File: src/rtl/controle_escrita.sv
// Purpose : in-order write-back queue merging memory-load and ALU results onto the register-file write port.
// Latency : an entry accepted at a clock edge is presented (write_reg=1) after the next clock edge.
// Backpressure: mem_ready/ula_ready come from registered free space only; a drain in the same cycle gives no credit.
//
// Ports:
//   clock, reset                    - clock and synchronous active-high reset
//   mem_valid/mem_end/mem_dados     - memory result offer; mem_ready accepts it
//   ula_valid/ula_end/ula_dados     - ALU result offer; ula_ready accepts it
//   write_reg/end_escrita/dados_escrita - register-file write strobe, address, data
//   consulta_end/pendente           - hazard query: is a write to this address queued or on the port
//   ocupacao                        - number of valid queue entries
module controle_escrita #(
  parameter int PROFUNDIDADE = 4  // power of two, at least 2
) (
  input  logic                          clock,
  input  logic                          reset,
  input  logic                          mem_valid,
  input  logic [4:0]                    mem_end,
  input  logic [31:0]                   mem_dados,
  output logic                          mem_ready,
  input  logic                          ula_valid,
  input  logic [4:0]                    ula_end,
  input  logic [31:0]                   ula_dados,
  output logic                          ula_ready,
  output logic                          write_reg,
  output logic [4:0]                    end_escrita,
  output logic [31:0]                   dados_escrita,
  input  logic [4:0]                    consulta_end,
  output logic                          pendente,
  output logic [$clog2(PROFUNDIDADE):0] ocupacao
);

  localparam int AW = $clog2(PROFUNDIDADE);
  localparam int OW = AW + 1;
  localparam logic [OW-1:0] PROF_W = OW'(PROFUNDIDADE);

  typedef struct packed {
    logic [4:0]  ende;
    logic [31:0] dados;
  } entrada_t;

  entrada_t        fila_q [PROFUNDIDADE];
  entrada_t        fila_d [PROFUNDIDADE];
  logic [AW-1:0]   wr_ptr_q, wr_ptr_d;
  logic [AW-1:0]   rd_ptr_q, rd_ptr_d;
  logic [OW-1:0]   ocupacao_q, ocupacao_d;
  logic            write_reg_q, write_reg_d;
  logic [4:0]      end_q, end_d;
  logic [31:0]     dados_q, dados_d;

  logic [OW-1:0]   livre;
  logic            mem_push, ula_push, pop;
  logic [AW-1:0]   ula_slot;
  logic [AW-1:0]   deslocamento;
  logic            achou;

  // Flow control and queue next-state
  always_comb begin
    livre       = PROF_W - ocupacao_q;
    mem_ready   = (livre >= OW'(1));
    // When memory is also offering, it takes the first free slot, so the
    // ALU needs a second one regardless of the memory address.
    ula_ready   = mem_valid ? (livre >= OW'(2)) : (livre >= OW'(1));

    // Register 0 writes complete the handshake but are dropped here.
    mem_push    = mem_valid && mem_ready && (mem_end != 5'd0);
    ula_push    = ula_valid && ula_ready && (ula_end != 5'd0);
    pop         = (ocupacao_q != '0);

    fila_d      = fila_q;
    ula_slot    = wr_ptr_q + AW'(mem_push);
    if (mem_push) begin
      fila_d[wr_ptr_q] = '{ende: mem_end, dados: mem_dados};
    end
    if (ula_push) begin
      fila_d[ula_slot] = '{ende: ula_end, dados: ula_dados};
    end

    // Pointer arithmetic wraps naturally because the depth is a power of two.
    wr_ptr_d    = wr_ptr_q + AW'(mem_push) + AW'(ula_push);
    rd_ptr_d    = rd_ptr_q + AW'(pop);
    ocupacao_d  = ocupacao_q + OW'(mem_push) + OW'(ula_push) - OW'(pop);

    write_reg_d = pop;
    end_d       = end_q;
    dados_d     = dados_q;
    if (pop) begin
      end_d   = fila_q[rd_ptr_q].ende;
      dados_d = fila_q[rd_ptr_q].dados;
    end
  end

  // Hazard query: scan only the slots between the read pointer and occupancy.
  always_comb begin
    achou        = 1'b0;
    deslocamento = '0;
    for (int i = 0; i < PROFUNDIDADE; i++) begin
      deslocamento = AW'(i) - rd_ptr_q;
      if (({1'b0, deslocamento} < ocupacao_q) && (fila_q[i].ende == consulta_end)) begin
        achou = 1'b1;
      end
    end
    pendente = (consulta_end != 5'd0) &&
               (achou || (write_reg_q && (end_q == consulta_end)));
  end

  always_ff @(posedge clock) begin
    if (reset) begin
      for (int i = 0; i < PROFUNDIDADE; i++) begin
        fila_q[i] <= '0;
      end
      wr_ptr_q    <= '0;
      rd_ptr_q    <= '0;
      ocupacao_q  <= '0;
      write_reg_q <= 1'b0;
      end_q       <= '0;
      dados_q     <= '0;
    end else begin
      for (int i = 0; i < PROFUNDIDADE; i++) begin
        fila_q[i] <= fila_d[i];
      end
      wr_ptr_q    <= wr_ptr_d;
      rd_ptr_q    <= rd_ptr_d;
      ocupacao_q  <= ocupacao_d;
      write_reg_q <= write_reg_d;
      end_q       <= end_d;
      dados_q     <= dados_d;
    end
  end

  assign write_reg     = write_reg_q;
  assign end_escrita   = end_q;
  assign dados_escrita = dados_q;
  assign ocupacao      = ocupacao_q;

endmodule
File: config.mk
export PLATFORM = ihp-sg13g2
export DESIGN_NAME = controle_escrita
export DESIGN_NICKNAME = d
export VERILOG_FILES = /design/src/rtl/controle_escrita.sv
export SDC_FILE = /design/constraint.sdc
export NUM_CORES = 1
export LEC_CHECK = 0
export ABC_AREA = 1
export BUFFER_PORTS_ARGS = -buffer_cell sg13g2_buf_1
export CORE_ASPECT_RATIO = 1.5
export CORE_MARGIN = 20
export CORE_UTILIZATION = 25
export CTS_CLUSTER_DIAMETER = 40
export DETAILED_ROUTE_END_ITERATION = 12
export REMOVE_ABC_BUFFERS = 1
export SLEW_MARGIN = 20
export SYNTH_ARGS = -nofsm -noshare
export SYNTH_HDL_FRONTEND = slang
export SYNTH_SLANG_ARGS = --single-unit
export TNS_END_PERCENT = 5
File: constraint.sdc
create_clock -name clock -period 1.2 [get_ports clock]
set_input_delay 0.12 -clock clock [delete_from_list [all_inputs] [get_ports clock]]
set_output_delay 0.12 -clock clock [all_outputs]
set_load 0.01 [all_outputs]
File: ihp-sg13g2_excerpts/config.mk
# From ihp-sg13g2/config.mk (excerpt)
# The design's config.mk overrides what is set with ?=.
export DONT_USE_CELLS += \
sg13g2_lgcp_1 \
sg13g2_sighold \
sg13g2_slgcp_1 \
sg13g2_dfrbp_2
export CORE_MARGIN ?= 17.5
export PLACE_DENSITY ?= 0.65
export MIN_ROUTING_LAYER    ?= Metal2
export MAX_ROUTING_LAYER    ?= Metal5
File: ihp-sg13g2_excerpts/tech.lef
# From ihp-sg13g2/lef/sg13g2_tech.lef (excerpt)
LAYER Metal1
  TYPE ROUTING ;
  DIRECTION HORIZONTAL ;
  PITCH 0.42 ;
  WIDTH 0.16 ;
END Metal1
LAYER Metal2
  TYPE ROUTING ;
  DIRECTION VERTICAL ;
  PITCH 0.48 ;
  WIDTH 0.20 ;
END Metal2
LAYER Metal3
  TYPE ROUTING ;
  DIRECTION HORIZONTAL ;
  PITCH 0.42 ;
  WIDTH 0.20 ;
END Metal3
LAYER Metal4
  TYPE ROUTING ;
  DIRECTION VERTICAL ;
  PITCH 0.48 ;
  WIDTH 0.20 ;
END Metal4
LAYER Metal5
  TYPE ROUTING ;
  DIRECTION HORIZONTAL ;
  PITCH 0.42 ;
  WIDTH 0.20 ;
END Metal5
# From ihp-sg13g2/lef/sg13g2_stdcell.lef (excerpt)
SITE CoreSite
  CLASS CORE ;
  SIZE 0.48 BY 3.78 ;
END CoreSite
File: ihp-sg13g2_excerpts/setRC.tcl
# From ihp-sg13g2/setRC.tcl (excerpt)
# Resistance in kohm and capacitance in pF, per um of wire. Final timing uses extracted values instead.
set_layer_rc -layer Metal2 -resistance 2.53519E-03 -capacitance 1.69121E-04
set_layer_rc -layer Metal3 -resistance 1.54329E-03 -capacitance 1.82832E-04
set_layer_rc -layer Metal4 -resistance 6.31424E-04 -capacitance 1.66454E-04
set_layer_rc -layer Metal5 -resistance 6.84051E-04 -capacitance 8.57431E-05
set_wire_rc -signal -resistance 2.07259E-03 -capacitance 1.73072E-04
set_wire_rc -clock -resistance 2.48603E-03 -capacitance 1.44812E-04
File: ihp-sg13g2_excerpts/cells.lib
/* Excerpt of the cell library that the flow read, with its values unchanged. It holds, for a
   selection of cell families, the type with the most total area after synthesis of the first run.
   It also covers part of the worst setup path after synthesis of the first run. Some of that path's
   arcs have their delay table, with only the index points near the path's slews and loads. The
   other tables are samples, cut to their first index points. Everything else is left out. */
/* ihp-sg13g2/lib/sg13g2_stdcell_typ_1p20V_25C.lib */
library (sg13g2_stdcell_typ_1p20V_25C) {
  delay_model : table_lookup;
  capacitive_load_unit (1,pf);
  leakage_power_unit : "1pW";
  time_unit : "1ns";
  voltage_unit : "1V";
  nom_temperature : 25;
  nom_voltage : 1.2;
  operating_conditions (sg13g2_stdcell_typ_1p20V_25C) {
    process : 1;
    temperature : 25;
    voltage : 1.2;
  }
  lu_table_template (TIMING_DELAY_7x7ds1) {
    variable_1 : input_net_transition;
    variable_2 : total_output_net_capacitance;
  }
  power_lut_template (passive_POWER_7x1ds1) {
    variable_1 : input_transition_time;
  }
  cell (sg13g2_a21oi_1) {
    area : 9.072;
    cell_leakage_power : 114.477;
    pin (Y) {
      direction : "output";
      function : "!((A1*A2)+B1)";
      timing () {
        related_pin : "A2";
        timing_sense : negative_unate;
        timing_type : combinational;
        cell_fall (TIMING_DELAY_7x7ds1) {
          index_1 ("0.0186, 0.0966");
          index_2 ("0.001, 0.0234, 0.039");
          values ( \
            "0.0437264, 0.138243, 0.202253", \
            "0.0725252, 0.175583, 0.240124" \
          );
        }
      }
    }
    pin (A1) {
      direction : "input";
      capacitance : 0.00301392;
    }
    pin (A2) {
      direction : "input";
      capacitance : 0.00304949;
    }
    pin (B1) {
      direction : "input";
      capacitance : 0.00287829;
    }
  }
  cell (sg13g2_buf_8) {
    area : 23.5872;
    cell_leakage_power : 692.69;
    pin (X) {
      direction : "output";
      function : "A";
      timing () {
        related_pin : "A";
        timing_sense : positive_unate;
        timing_type : combinational;
        cell_rise (TIMING_DELAY_7x7ds1) {
          index_1 ("0.0186, 0.0966, 0.174");
          index_2 ("0.001, 0.1872");
          values ( \
            "0.0558704, 0.128711", \
            "0.0936785, 0.167695", \
            "0.118276, 0.194256" \
          );
        }
      }
    }
    pin (A) {
      direction : "input";
      capacitance : 0.00856578;
    }
  }
  cell (sg13g2_dfrbpq_1) {
    area : 48.9888;
    cell_leakage_power : 510.516;
    pin (Q) {
      direction : "output";
      function : "IQ";
      timing () {
        related_pin : "CLK";
        timing_sense : non_unate;
        timing_type : rising_edge;
        cell_rise (TIMING_DELAY_7x7ds1) {
          index_1 ("0.0186, 0.0966, 0.174");
          index_2 ("0.001, 0.0234");
          values ( \
            "0.156312, 0.221556", \
            "0.193883, 0.259702", \
            "0.219552, 0.28525" \
          );
        }
      }
    }
    pin (CLK) {
      direction : "input";
      capacitance : 0.00276968;
      internal_power () {
        rise_power (passive_POWER_7x1ds1) {
          index_1 ("0.0186, 0.0966");
          values ( \
            "0.0110468, 0.0106605" \
          );
        }
      }
    }
    pin (D) {
      direction : "input";
      capacitance : 0.00141962;
    }
    pin (RESET_B) {
      direction : "input";
      capacitance : 0.00508666;
    }
    ff (IQ,IQN) {
      clear : "RESET_B'";
      clocked_on : "CLK";
      next_state : "D";
    }
  }
  cell (sg13g2_inv_8) {
    area : 18.144;
    pin (Y) {
      direction : "output";
      function : "!(A)";
      timing () {
        related_pin : "A";
        timing_sense : negative_unate;
        timing_type : combinational;
        cell_fall (TIMING_DELAY_7x7ds1) {
          index_1 ("0.0186, 0.0966");
          index_2 ("0.001, 0.1872, 0.312");
          values ( \
            "0.0159371, 0.0723144, 0.107146", \
            "0.0310848, 0.117886, 0.155919" \
          );
        }
      }
    }
    pin (A) {
      direction : "input";
      capacitance : 0.0224507;
    }
  }
  cell (sg13g2_nand2_2) {
    area : 10.8864;
    pin (Y) {
      direction : "output";
      function : "!(A*B)";
      timing () {
        related_pin : "A";
        timing_sense : negative_unate;
        timing_type : combinational;
        cell_rise (TIMING_DELAY_7x7ds1) {
          index_1 ("0.0186, 0.0966");
          index_2 ("0.001, 0.0468, 0.078");
          values ( \
            "0.0204448, 0.0866931, 0.130066", \
            "0.0389719, 0.129352, 0.17423" \
          );
        }
      }
    }
    pin (A) {
      direction : "input";
      capacitance : 0.00559162;
    }
    pin (B) {
      direction : "input";
      capacitance : 0.00571313;
    }
  }
  cell (sg13g2_nand3_1) {
    area : 9.072;
    cell_leakage_power : 87.1848;
    pin (Y) {
      direction : "output";
      function : "!(A*B*C)";
    }
    pin (A) {
      direction : "input";
      capacitance : 0.00287977;
    }
    pin (B) {
      direction : "input";
      capacitance : 0.00300949;
    }
    pin (C) {
      direction : "input";
      capacitance : 0.00297917;
    }
  }
  cell (sg13g2_nor2_1) {
    area : 7.2576;
    cell_leakage_power : 82.9235;
    pin (Y) {
      direction : "output";
      function : "!(A+B)";
    }
    pin (A) {
      direction : "input";
      capacitance : 0.00304068;
    }
    pin (B) {
      direction : "input";
      capacitance : 0.00291906;
    }
  }
  cell (sg13g2_nor3_2) {
    area : 16.3296;
    pin (Y) {
      direction : "output";
      function : "!(A+B+C)";
      timing () {
        related_pin : "C";
        timing_sense : negative_unate;
        timing_type : combinational;
        cell_rise (TIMING_DELAY_7x7ds1) {
          index_1 ("0.0186, 0.0966");
          index_2 ("0.001, 0.0468, 0.078");
          values ( \
            "0.0462979, 0.253526, 0.390759", \
            "0.0695274, 0.282839, 0.420789" \
          );
        }
      }
    }
    pin (A) {
      direction : "input";
      capacitance : 0.00575969;
    }
    pin (B) {
      direction : "input";
      capacitance : 0.0057518;
    }
    pin (C) {
      direction : "input";
      capacitance : 0.00557185;
    }
  }
}
-- After elaboration in Yosys (flattened, before gate mapping)
Index checks and enable logic that the tools add are counted.
- equality and inequality tests: 5
- reductions and logical operators: 17
- add/subtract/negate cells: 11
- order comparisons: 11
- multiplexer cells: 16
- bitwise logic cells: 3
- operator list (kind ; count):
    $bwmux 148 ; 2
    $mux 148 ; 2
    $demux 37 s2 ; 2
    $mux 37 ; 4
    $bmux 37 s2 ; 1
    $eq 5x5->1 ; 5
    $reduce_bool 5->1 ; 3
    $logic_and 1x1->1 ; 12
    $lt 2x3->1 ; 4
    $ge 3x3->1 const B ; 3
    $not 2->3 ; 3
    $add 2x1->2 ; 3
    $add 3x1->3 ; 2
    $lt 3x1->1 const B ; 2
    $mux 1 ; 5
    $sub 1x2->2 const A ; 2
    $sub 2x2->2 const A ; 2
    $ge 3x1->1 const B ; 1
    $ge 3x2->1 const B ; 1
    $reduce_bool 3->1 ; 1
    $sub 3x1->3 ; 1
    $sub 3x3->3 const A ; 1
    $logic_or 1x1->1 ; 1
- register bits after elaboration: 193
- bits of input ports: 83
- word-level logic and storage cells: 77
- output and inout port bits: 44

-- Logic depth before layout (Yosys ltp)
Gate-level depths: netlist of the first run.
- word-level depth: 12
- depth in mapped cells: 14
- gate-level depth less buffers: 12

-- Worst setup path before layout of the first run
OpenSTA, ideal clock, no wires.
- kind: register to register
- start point: reg ocupacao_q[2] (netlist: ocupacao[2])
- end point: reg fila_q[32] (netlist name)
- setup time: 126 ps
- buffers on the path: 3
- stages on the path, launching flop included: 14
- setup slack: -111 ps
- period minus slack after synthesis: 1311 ps
- required time: 1074 ps
- arrival: 1185 ps
- path through: dfrbpq_1 > buf_8 > inv_8 > nor3_2 > nor2b_2 > nand2_2 > xnor2_1 > nand2_2 > nor2_2 > nor2_1 > buf_8 > buf_8 > nand2_1 > a21oi_1
- longest elaborated chain between the ends: 12
- elaborated cells between the ends (all ways): 18
- classes of those cells: 2 x add/sub; 4 x order compare; 6 x mux; 1 x bitwise; 5 x reduce/logical
- RTL lines (element ; RTL line ; text):
    start: declaration ; 46 ; logic [OW-1:0] ocupacao_q, ocupacao_d;
    start signal: assignment ; 124 ; ocupacao_q <= ocupacao_d;
    $sub 3x3->3 * ; 59 ; livre = PROF_W - ocupacao_q;
    $ge 3x1->1 ; 60, 63 ;
    $logic_and 1x1->1 (2 in series) ; 66 ; mem_push = mem_valid && mem_ready && (mem_end != 5'd0);
    $add 2x1->2 ; 71 ; ula_slot = wr_ptr_q + AW'(mem_push);
    $not 2->3 (not written as such) ; 76 ; fila_d[ula_slot] = '{ende: ula_end, dados: ula_dados};
    $ge 3x3->1 (not written as such) or $lt 3x1->1 (tied branches) ; 76 ;
    $logic_and 1x1->1 (not written as such) ; 76 ;
    $mux 37 (not written as such) ; 76 ;
    $demux 37 s2 ; 76 ;
    $bwmux 148 ; 76 ;
    $mux 148 * ; 75 ; if (ula_push) begin
    end signal: indexed assignment ; 120 ; fila_q[i] <= fila_d[i];
    end: declaration ; 42 ; entrada_t fila_q [PROFUNDIDADE];
Mark *: on every way between the ends. The rest lies on a longest branch, timed or not.
A chain may end at the register's enable or synchronous reset.

-- Worst setup path after layout of the first run
- start point: reg ocupacao_q[2] (netlist: ocupacao[2])
- end point: reg fila_q[110] (netlist name)
Same word-level chain as after synthesis.

-- Use of the excerpt's cells after synthesis of the first run
- instances and area (cell ; count ; area (µm²)):
    dfrbpq_1 ; 193 ; 9454.8
    a21oi_1 ; 302 ; 2739.7
    nand3_1 ; 82 ; 743.9
    nor2_1 ; 100 ; 725.8
    buf_8 ; 28 ; 660.4
    nand2_2 ; 4 ; 43.5
    nor3_2 ; 2 ; 32.7
    inv_8 ; 1 ; 18.1
    other types (23) ; 560 ; 5124.9
    all cells ; 1272 ; 19544.0

-- Slew, load and delay along the worst setup path after synthesis of the first run
OpenSTA, ideal clock, no wires.
- kind: register to register
- clock arrival at the launching flip-flop: 0.0000 ns
- arc by arc (cell ; pins ; edge in and out ; input transition (ns) ; fanout ; load capacitance (pF) ; arc delay (ns)):
    dfrbpq_1 ; CLK -> Q ; rise -> rise ; 0.0000 ; 2 ; 0.0187 ; 0.1988
    buf_8 ; A -> X ; rise -> rise ; 0.0851 ; 7 ; 0.0457 ; 0.1058
    inv_8 ; A -> Y ; rise -> fall ; 0.0386 ; 3 ; 0.0114 ; 0.0234
    nor3_2 ; C -> Y ; fall -> rise ; 0.0142 ; 3 ; 0.0118 ; 0.0936
    nor2b_2 ; A -> Y ; rise -> fall ; 0.1097 ; 2 ; 0.0083 ; 0.0550
    nand2_2 ; A -> Y ; fall -> rise ; 0.0372 ; 6 ; 0.0306 ; 0.0715
    xnor2_1 ; B -> Y ; rise -> rise ; 0.0856 ; 3 ; 0.0117 ; 0.1380
    nand2_2 ; A -> Y ; rise -> fall ; 0.1340 ; 3 ; 0.0137 ; 0.0913
    nor2_2 ; B -> Y ; fall -> rise ; 0.0709 ; 3 ; 0.0144 ; 0.0909
    nor2_1 ; B -> Y ; rise -> fall ; 0.0836 ; 1 ; 0.0084 ; 0.0637
    buf_8 ; A -> X ; fall -> fall ; 0.0469 ; 10 ; 0.0452 ; 0.0922
    buf_8 ; A -> X ; fall -> fall ; 0.0332 ; 10 ; 0.0284 ; 0.0797
    nand2_1 ; A -> Y ; fall -> rise ; 0.0267 ; 1 ; 0.0031 ; 0.0311
    a21oi_1 ; A2 -> Y ; rise -> fall ; 0.0312 ; 1 ; 0.0014 ; 0.0502
- arrival: 1.1852 ns
- required time: 1.0740 ns
- setup slack: -0.1112 ns

==> results.toml, run 1 <==
[route]
drt_first_iter_violations = 512
drt_pre_antenna_iters = 4
routed_wirelength_um = 53700
drc = 0
detailroute.via_count = 10800
route.detailed.vias_per_inst = 5.99
post_drt_wl_per_cell_um = 29.8
post_route_ant_nets = 0

[power_and_ir_drop]
power_frac_comb_pct = 34.1
fin_total_pwr_w = 0.0307
internal_power_w = 0.0222
seq_power_share_pct = 38.8
clkPwrFrac_pct = 27.1
vdd_drop_max_mv = 18.7
swShare_pct = 27.7
leakage_nw = 3260
power.density_cell_area_nw_per_um2 = 1120
power.net_switching_w = 0.00851

[logic_synthesis]
top_cell_type_s_share_of_synthesized_area_pct = 48.4
mappedNetlistArea_sq_um = 19500
synth-warning-count = 1
area_contributors_post_synth = "sg13g2_dfrbpq_1 48%, sg13g2_a21oi_1 14%, sg13g2_a22oi_1 6.4%"
largest_area_contributor_in_the_netlist = "sg13g2_dfrbpq_1"
synth_most_common_cell = "sg13g2_a21oi_1"
synth.ff_latch_count = 193
library_cells_used_by_synthesis = 31
synthCells = 1272
synth.cells.most_frequent = "302 x sg13g2_a21oi_1, 193 x sg13g2_dfrbpq_1, 116 x sg13g2_a22oi_1"
avgSynthCellArea_sq_um = 15.4
dominantRegCellSynth = "sg13g2_dfrbpq_1"
seq_area_frac_synth_pct = 48.4

[sta]
final-max-slew-violation-count = 0
setup-violations-final = 153
skew_ps = 5.05
timing.max_slew.rel_slack_pct = 91.4
final_period_minus_worst_setup_slack_ps = 1470
drv_fanout = 1
slew_at_the_pin_closest_to_its_max_slew_limit_ps = 216
postLayoutSetupSlackWorst_ps = -269
setup_repair_after_global_routing_missed_its_margin = "true"
final-hold-violation-count = 0
layout_worst_path_cycle_share_pct = 122
max_frequency_mhz = 681

[final_layout]
largest_register_ffs = 148
flow.area_growth_from_synthesis_pct = 40.2
fillers = 4963
num-nets-final = 1884
multiInputGateArea_sq_um = 8800
antenna_cells = 0
share_of_post_route_cells_with_drive_strength_above_1_pct = 20.3
largest_register = "fila_q"
final-seq-area_sq_um = 9460

[clock_network]
cts_tree = "done"
clkSinkCount = 193
worst_skew_pair.late_latency_ps = 300
clock_slew_at_the_register_clock_pins_of_the_worst_setup_and_hold_paths_ps = 20
cts_buffers = 49
ctsHtreeMaxLevel = 5
clock-root-buffer = "sg13g2_buf_16"
max-clock-path-buffers = 3

[worst_setup_path]
cp.required_ps = 1370
end_kind = "flop"
crit_fanout = 5
crit-reg2reg-launch = "ocupacao[2]$_SDFF_PP0_"
timing.critical_path.from = "ocupacao[2]$_SDFF_PP0_"
timing.critical_path.arrival_ps = 1640
crit_path_cell_trace = "inv_8 -> nor3_2 -> nor2b_2 -> nand2_2 -> xnor2_1 -> nand2_2 -> nor2_2 -> nor2_2 -> buf_8 -> buf_8 -> nand2_1 -> a21oi_2"
critPathSlowestCell = "sg13g2_dfrbpq_2"
timing.critical_path.slowest_cell_delay_ps = 230
worst-setup-path-type = "reg2reg"
worstSetupStartpointType = "flop"

[die]
design.die.area_sq_um = 103000
floorplan.die.height_um = 382
core-area_sq_um = 76700
die-width_um = 268
num_tap_cells = 0
io_pins = 127
std_cell_rows = 89
initial_core_util_pct = 25.5

[place]
post-place-ws_ps = -378
place.gp.congestion = 0.512
numPortBuffers = 126
dp.final_hpwl_um = 41500

[global_routing]
antenna_violations_before_repair = 0
wire_length_of_the_first_global_routing_pass_um = 80100
globalRouteTotalUtil_pct = 6.80
vias_in_the_first_global_route = 10900
grt_start_max_net_pins = 17
grt-ovfl-total = 0

[min_path]
worstHoldPathType = "in2reg"
hold_start = "mem_dados[2]"

[flow_run]
cap_violations = 0

[outcome]
outcome = "complete, but fails checks"
failed_checks = "max-fanout violations, negative setup slack"
metrics by stage:
stage / utilization [%] / TNS (ps) / std cells / area [sq um] / hold slack, ps
floorplan: - / -226810 / 1349 / 19600 / 173
global placement: 30.8 / -42020 / 1729 / 23600 / 287
detailed placement: 30.8 / -48880 / 1729 / 23600 / 292
CTS: 35.2 / -34930 / 1792 / 27000 / 35.9
global route: 35.7 / -44130 / 1800 / 27400 / 55.5
finish: 35.7 / -33570 / 1800 / 27400 / 78.4
path summary, 6_finish.rpt:
path / end / slack [ps] / cells after the start
worst min register to register: fila_q[11]$_SDFF_PP0_ / 290 / 2
worst min-delay path: fila_q[2]$_SDFF_PP0_ / 80 / 3
worst max register to register: fila_q[110]$_SDFF_PP0_ / -270 / 12
worst max-delay path: fila_q[110]$_SDFF_PP0_ / -270 / 12
final cells by class:
class | instances | share of cell area (%)
multi-input combinational | 860 | 32.1
clock inverter | 1 | 0.0199
timing repair buffer | 401 | 17.9
inverter | 103 | 2.28
clock buffer | 49 | 8.11
tie | 193 | 5.11
sequential | 193 | 34.5
worst max-delay path: cells and delay by family (launching register included):
kind | cells | cell delay, ps
xor+xnor | 1 | 170
simple gates | 7 | 640
flops | 1 | 230
compound gates | 1 | 60
buf+inv | 3 | 230
cells in the final DEF, fill, tap and decap left out, types with 10 or more instances in the layout:
master,count
sg13g2_buf_1,249
sg13g2_a21oi_1,232
sg13g2_tiehi,193
sg13g2_dfrbpq_1,188
sg13g2_a22oi_1,116
sg13g2_inv_1,97
sg13g2_nor2_1,95
sg13g2_nand3_1,82
sg13g2_a21oi_2,72
sg13g2_nand2_2,67
sg13g2_buf_16,67
sg13g2_buf_8,64
sg13g2_o21ai_1,50
sg13g2_buf_2,47
sg13g2_nand2b_1,35
sg13g2_mux2_1,33
sg13g2_nand2_1,25
sg13g2_buf_4,23
sg13g2_xnor2_1,10
cells by family (layout without fill, tap and decap cells):
kind of cell	Yosys count	after routing	synth area share, %
flip-flops	193	193	48.4
buffers and inverters	218	554	9.88
AND/OR/NAND/NOR	333	333	13.9
XOR/XNOR	19	19	1.41
AO/OA/AOI/OAI	475	475	23.3
multiplexers	33	33	3.06
other	1	193	0.0371
timing repair:
action / in CTS / in global routing
setup buffers: 14 / 8
endpoints found under the setup margin: 184 / 189
hold endpoints to repair: 0 / 0
hold buffers: 0 / 0
pin swaps: 63 / 25
gates resized for setup: 159 / 75
power by group through the flow:
stage / Sequential, W / Clock (W) / Combinational [W]
after floorplan: 0.0121 / 0 / 0.00400
after global placement: 0.0119 / 0 / 0.00884
after detailed placement: 0.0120 / 0 / 0.00898
after CTS: 0.0119 / 0.00842 / 0.0101
after global routing: 0.0121 / 0.00871 / 0.0114
final: 0.0119 / 0.00833 / 0.0105
per-layer routing:
| layer | vias to the layer above | GRT usage, % | wire length, um |
|---|---|---|---|
| Metal1 | 5443 | - | - |
| Metal2 | 4976 | 17.1 | 28200 |
| Metal3 | 358 | 10.6 | 23400 |
| Metal4 | 0 | 0.211 | 2090 |
| Metal5 | - | 0 | 0 |
No activity file was read; power rests on OpenSTA's default activity.
==> run 2: changes to the inputs <==
==> constraint.sdc (replaced) <==
create_clock -name clock -period 1.5 [get_ports clock]
set_input_delay 0.15 -clock clock [delete_from_list [all_inputs] [get_ports clock]]
set_output_delay 0.15 -clock clock [all_outputs]
set_load 0.01 [all_outputs]
==> run 2 against run 1 <==
Against the previous run:
- the run still ends with max-fanout violations, negative setup slack unresolved
- worst hold slack better by 26 ps
- cell area is 6.8% lower
- via count is 2.3% lower
- utilization fell by 2.4 points
- sequential share of layout area rose by 2.5 points
- register-to-register slack improved by 270 ps
- setup slack improved by 250 ps
- clock power down 20%
- die area is the same
- sequential power decreased by 20%
- non-clock buffer count shrank 51
- clock-buffer cell count unchanged
- critical path type is now reg2out
- critical endpoint is now pendente
- largest cell class unchanged
==> results.toml, run 2 (synthesis results as in run 1) <==
[final_layout]
largest_register_ffs = 148
share_of_post_route_cells_with_drive_strength_above_1_pct = 12.6
final-seq-area_sq_um = 9460
mostFrequentLayoutCell = "sg13g2_a21oi_1"
largest_register = "fila_q"
flow.area_growth_from_synthesis_pct = 30.8
mostFrequentLayoutCells = "287 x sg13g2_a21oi_1, 240 x sg13g2_buf_1, 193 x sg13g2_tiehi"
final_cell_area_sq_um = 25600
antenna_cells = 0
multiInputGateArea_sq_um = 8330
num-nets-final = 1833
fillers = 5051

[clock_network]
cts_hold_repair.buffers = 0
clock_slew_at_the_register_clock_pins_of_the_worst_setup_and_hold_paths_ps = 20
worst_skew_pair.late_latency_ps = 300
ctsHtreeMaxLevel = 5
clkSinkCount = 193
max-clock-path-buffers = 3
clock-root-buffer = "sg13g2_buf_16"
cts_tree = "done"
cts_buffers = 49

[die]
core-area_sq_um = 76700
design.die.area_sq_um = 103000
floorplan.die.height_um = 382
io_pins = 127
initial_core_util_pct = 25.5
std_cell_rows = 89
die-width_um = 268
num_tap_cells = 0

[flow_run]
cap_violations = 0

[sta]
final-hold-violation-count = 0
postLayoutSetupSlackWorst_ps = -22.6
sum_neg_setup_slack_ps = -24.2
slew_at_the_pin_closest_to_its_max_slew_limit_ps = 257
skew_ps = 8.02
setup_repair_after_global_routing_missed_its_margin = "true"
final-max-slew-violation-count = 0
timing.max_slew.rel_slack_pct = 89.7
final_period_minus_worst_setup_slack_ps = 1520
max_frequency_mhz = 657
drv_fanout = 1
layout_worst_path_cycle_share_pct = 102
setup-violations-final = 2

[worst_setup_path]
worstSetupStartpointType = "flop"
crit_fanout = 7
cp.required_ps = 1350
ff2ff_setup_slack_ps = 0
timing.critical_path.arrival_ps = 1370
worst-setup-path-type = "reg2out"
end_kind = "primary output"

[power_and_ir_drop]
power.net_switching_w = 0.00641
clkPwrFrac_pct = 28.8
swShare_pct = 27.7
vdd_drop_max_mv = 15.0
internal_power_w = 0.0167
leakage_nw = 3330
power_frac_comb_pct = 29.9
seq_power_share_pct = 41.3
fin_total_pwr_w = 0.0231
power.density_cell_area_nw_per_um2 = 904

[route]
metal3_wirelength_um = 23300
drc = 0
post_route_ant_nets = 0
route.detailed.vias_per_inst = 6.02
drt_first_iter_violations = 625
drt_pre_antenna_iters = 5
route.metal4.wl_um = 2320
post_drt_wl_per_cell_um = 29.8
routedLengthmetal2_um = 26500
detailroute.via_count = 10500
routed_wirelength_um = 52200

[place]
place_area_sq_um = 22700
dp.final_hpwl_um = 40400
place.gp.congestion = 0.516
numPortBuffers = 126
post-place-ws_ps = -104

[global_routing]
globalRouteTotalUtil_pct = 6.60
grt_start_max_net_pins = 17
vias_in_the_first_global_route = 10500
wire_length_of_the_first_global_routing_pass_um = 77400
antenna_violations_before_repair = 0
grt-ovfl-total = 0

[outcome]
outcome = "complete, but fails checks"
failed_checks = "max-fanout violations, negative setup slack"

[min_path]
worstHoldPathType = "in2reg"
[run 2: cell types whose count changed in the layout (fill, tap and decap cells not counted), sizes merged]
| cell | previous run | this run |
|---|---|---|
| buf | 450 | 399 |
[run 2: layer usage]
layer,part of all wire (%),up-vias,GRT usage (%)
Metal5,0.021,-,0
Metal4,4.4,3,0.0705
Metal3,45,404,10.5
Metal2,51,4786,16.5
Metal1,-,5334,-
[run 2: timing repair]
action,4_1_cts,5_1_grt
resized for setup,21,69
gates cloned,0,0
setup buffers,0,17
pin swaps,1,28
endpoints found under the setup margin,79,153
[run 2: layout make-up]
type / count / share of cell area, %
multi-input combinational: 860 / 32.6
timing repair buffer: 350 / 13.8
clock inverter: 1 / 0.0213
sequential: 193 / 37.0
tie: 193 / 5.48
inverter: 103 / 2.36
clock buffer: 49 / 8.70
[run 2: final timing paths]
path / end / cells past startpoint / from
worst min-delay path: fila_q[75]$_SDFF_PP0_ / 3 / mem_dados[1]
worst max register to register: fila_q[86]$_SDFF_PP0_ / 11 / ocupacao[2]$_SDFF_PP0_
worst max-delay path: pendente / 8 / rd_ptr_q[0]$_SDFF_PP0_
worst min register to register: fila_q[4]$_SDFF_PP0_ / 2 / fila_q[4]$_SDFF_PP0_
[run 2: stage by stage]
step / utilization (%) / cells / hold slack (ps)
2_1_floorplan: - / 1349 / 203
3_3_place_gp: 29.6 / 1681 / 288
3_5_place_dp: 29.6 / 1682 / 290
4_1_cts: 32.7 / 1732 / 62.8
5_1_grt: 33.3 / 1749 / 65.7
6_report: 33.3 / 1749 / 104
[run 2: power groups by stage]
| stage | clock network (W) | registers [W] | logic, W |
|---|---|---|---|
| after floorplan | 0 | 0.00966 | 0.00320 |
| after global placement | 0 | 0.00954 | 0.00636 |
| after detailed placement | 0 | 0.00959 | 0.00645 |
| after CTS | 0.00671 | 0.00955 | 0.00655 |
| after global routing | 0.00693 | 0.00967 | 0.00762 |
| final | 0.00665 | 0.00955 | 0.00691 |
[run 2: critical path, stage by stage (launching register included)]
cell             delay, ps
sg13g2_dfrbpq_2        240
sg13g2_xor2_1          190
sg13g2_a21oi_2          90
sg13g2_o21ai_1         130
sg13g2_nand4_1         110
sg13g2_o21ai_1          60
sg13g2_nor2_1           60
sg13g2_a21oi_1          90
sg13g2_buf_2           110
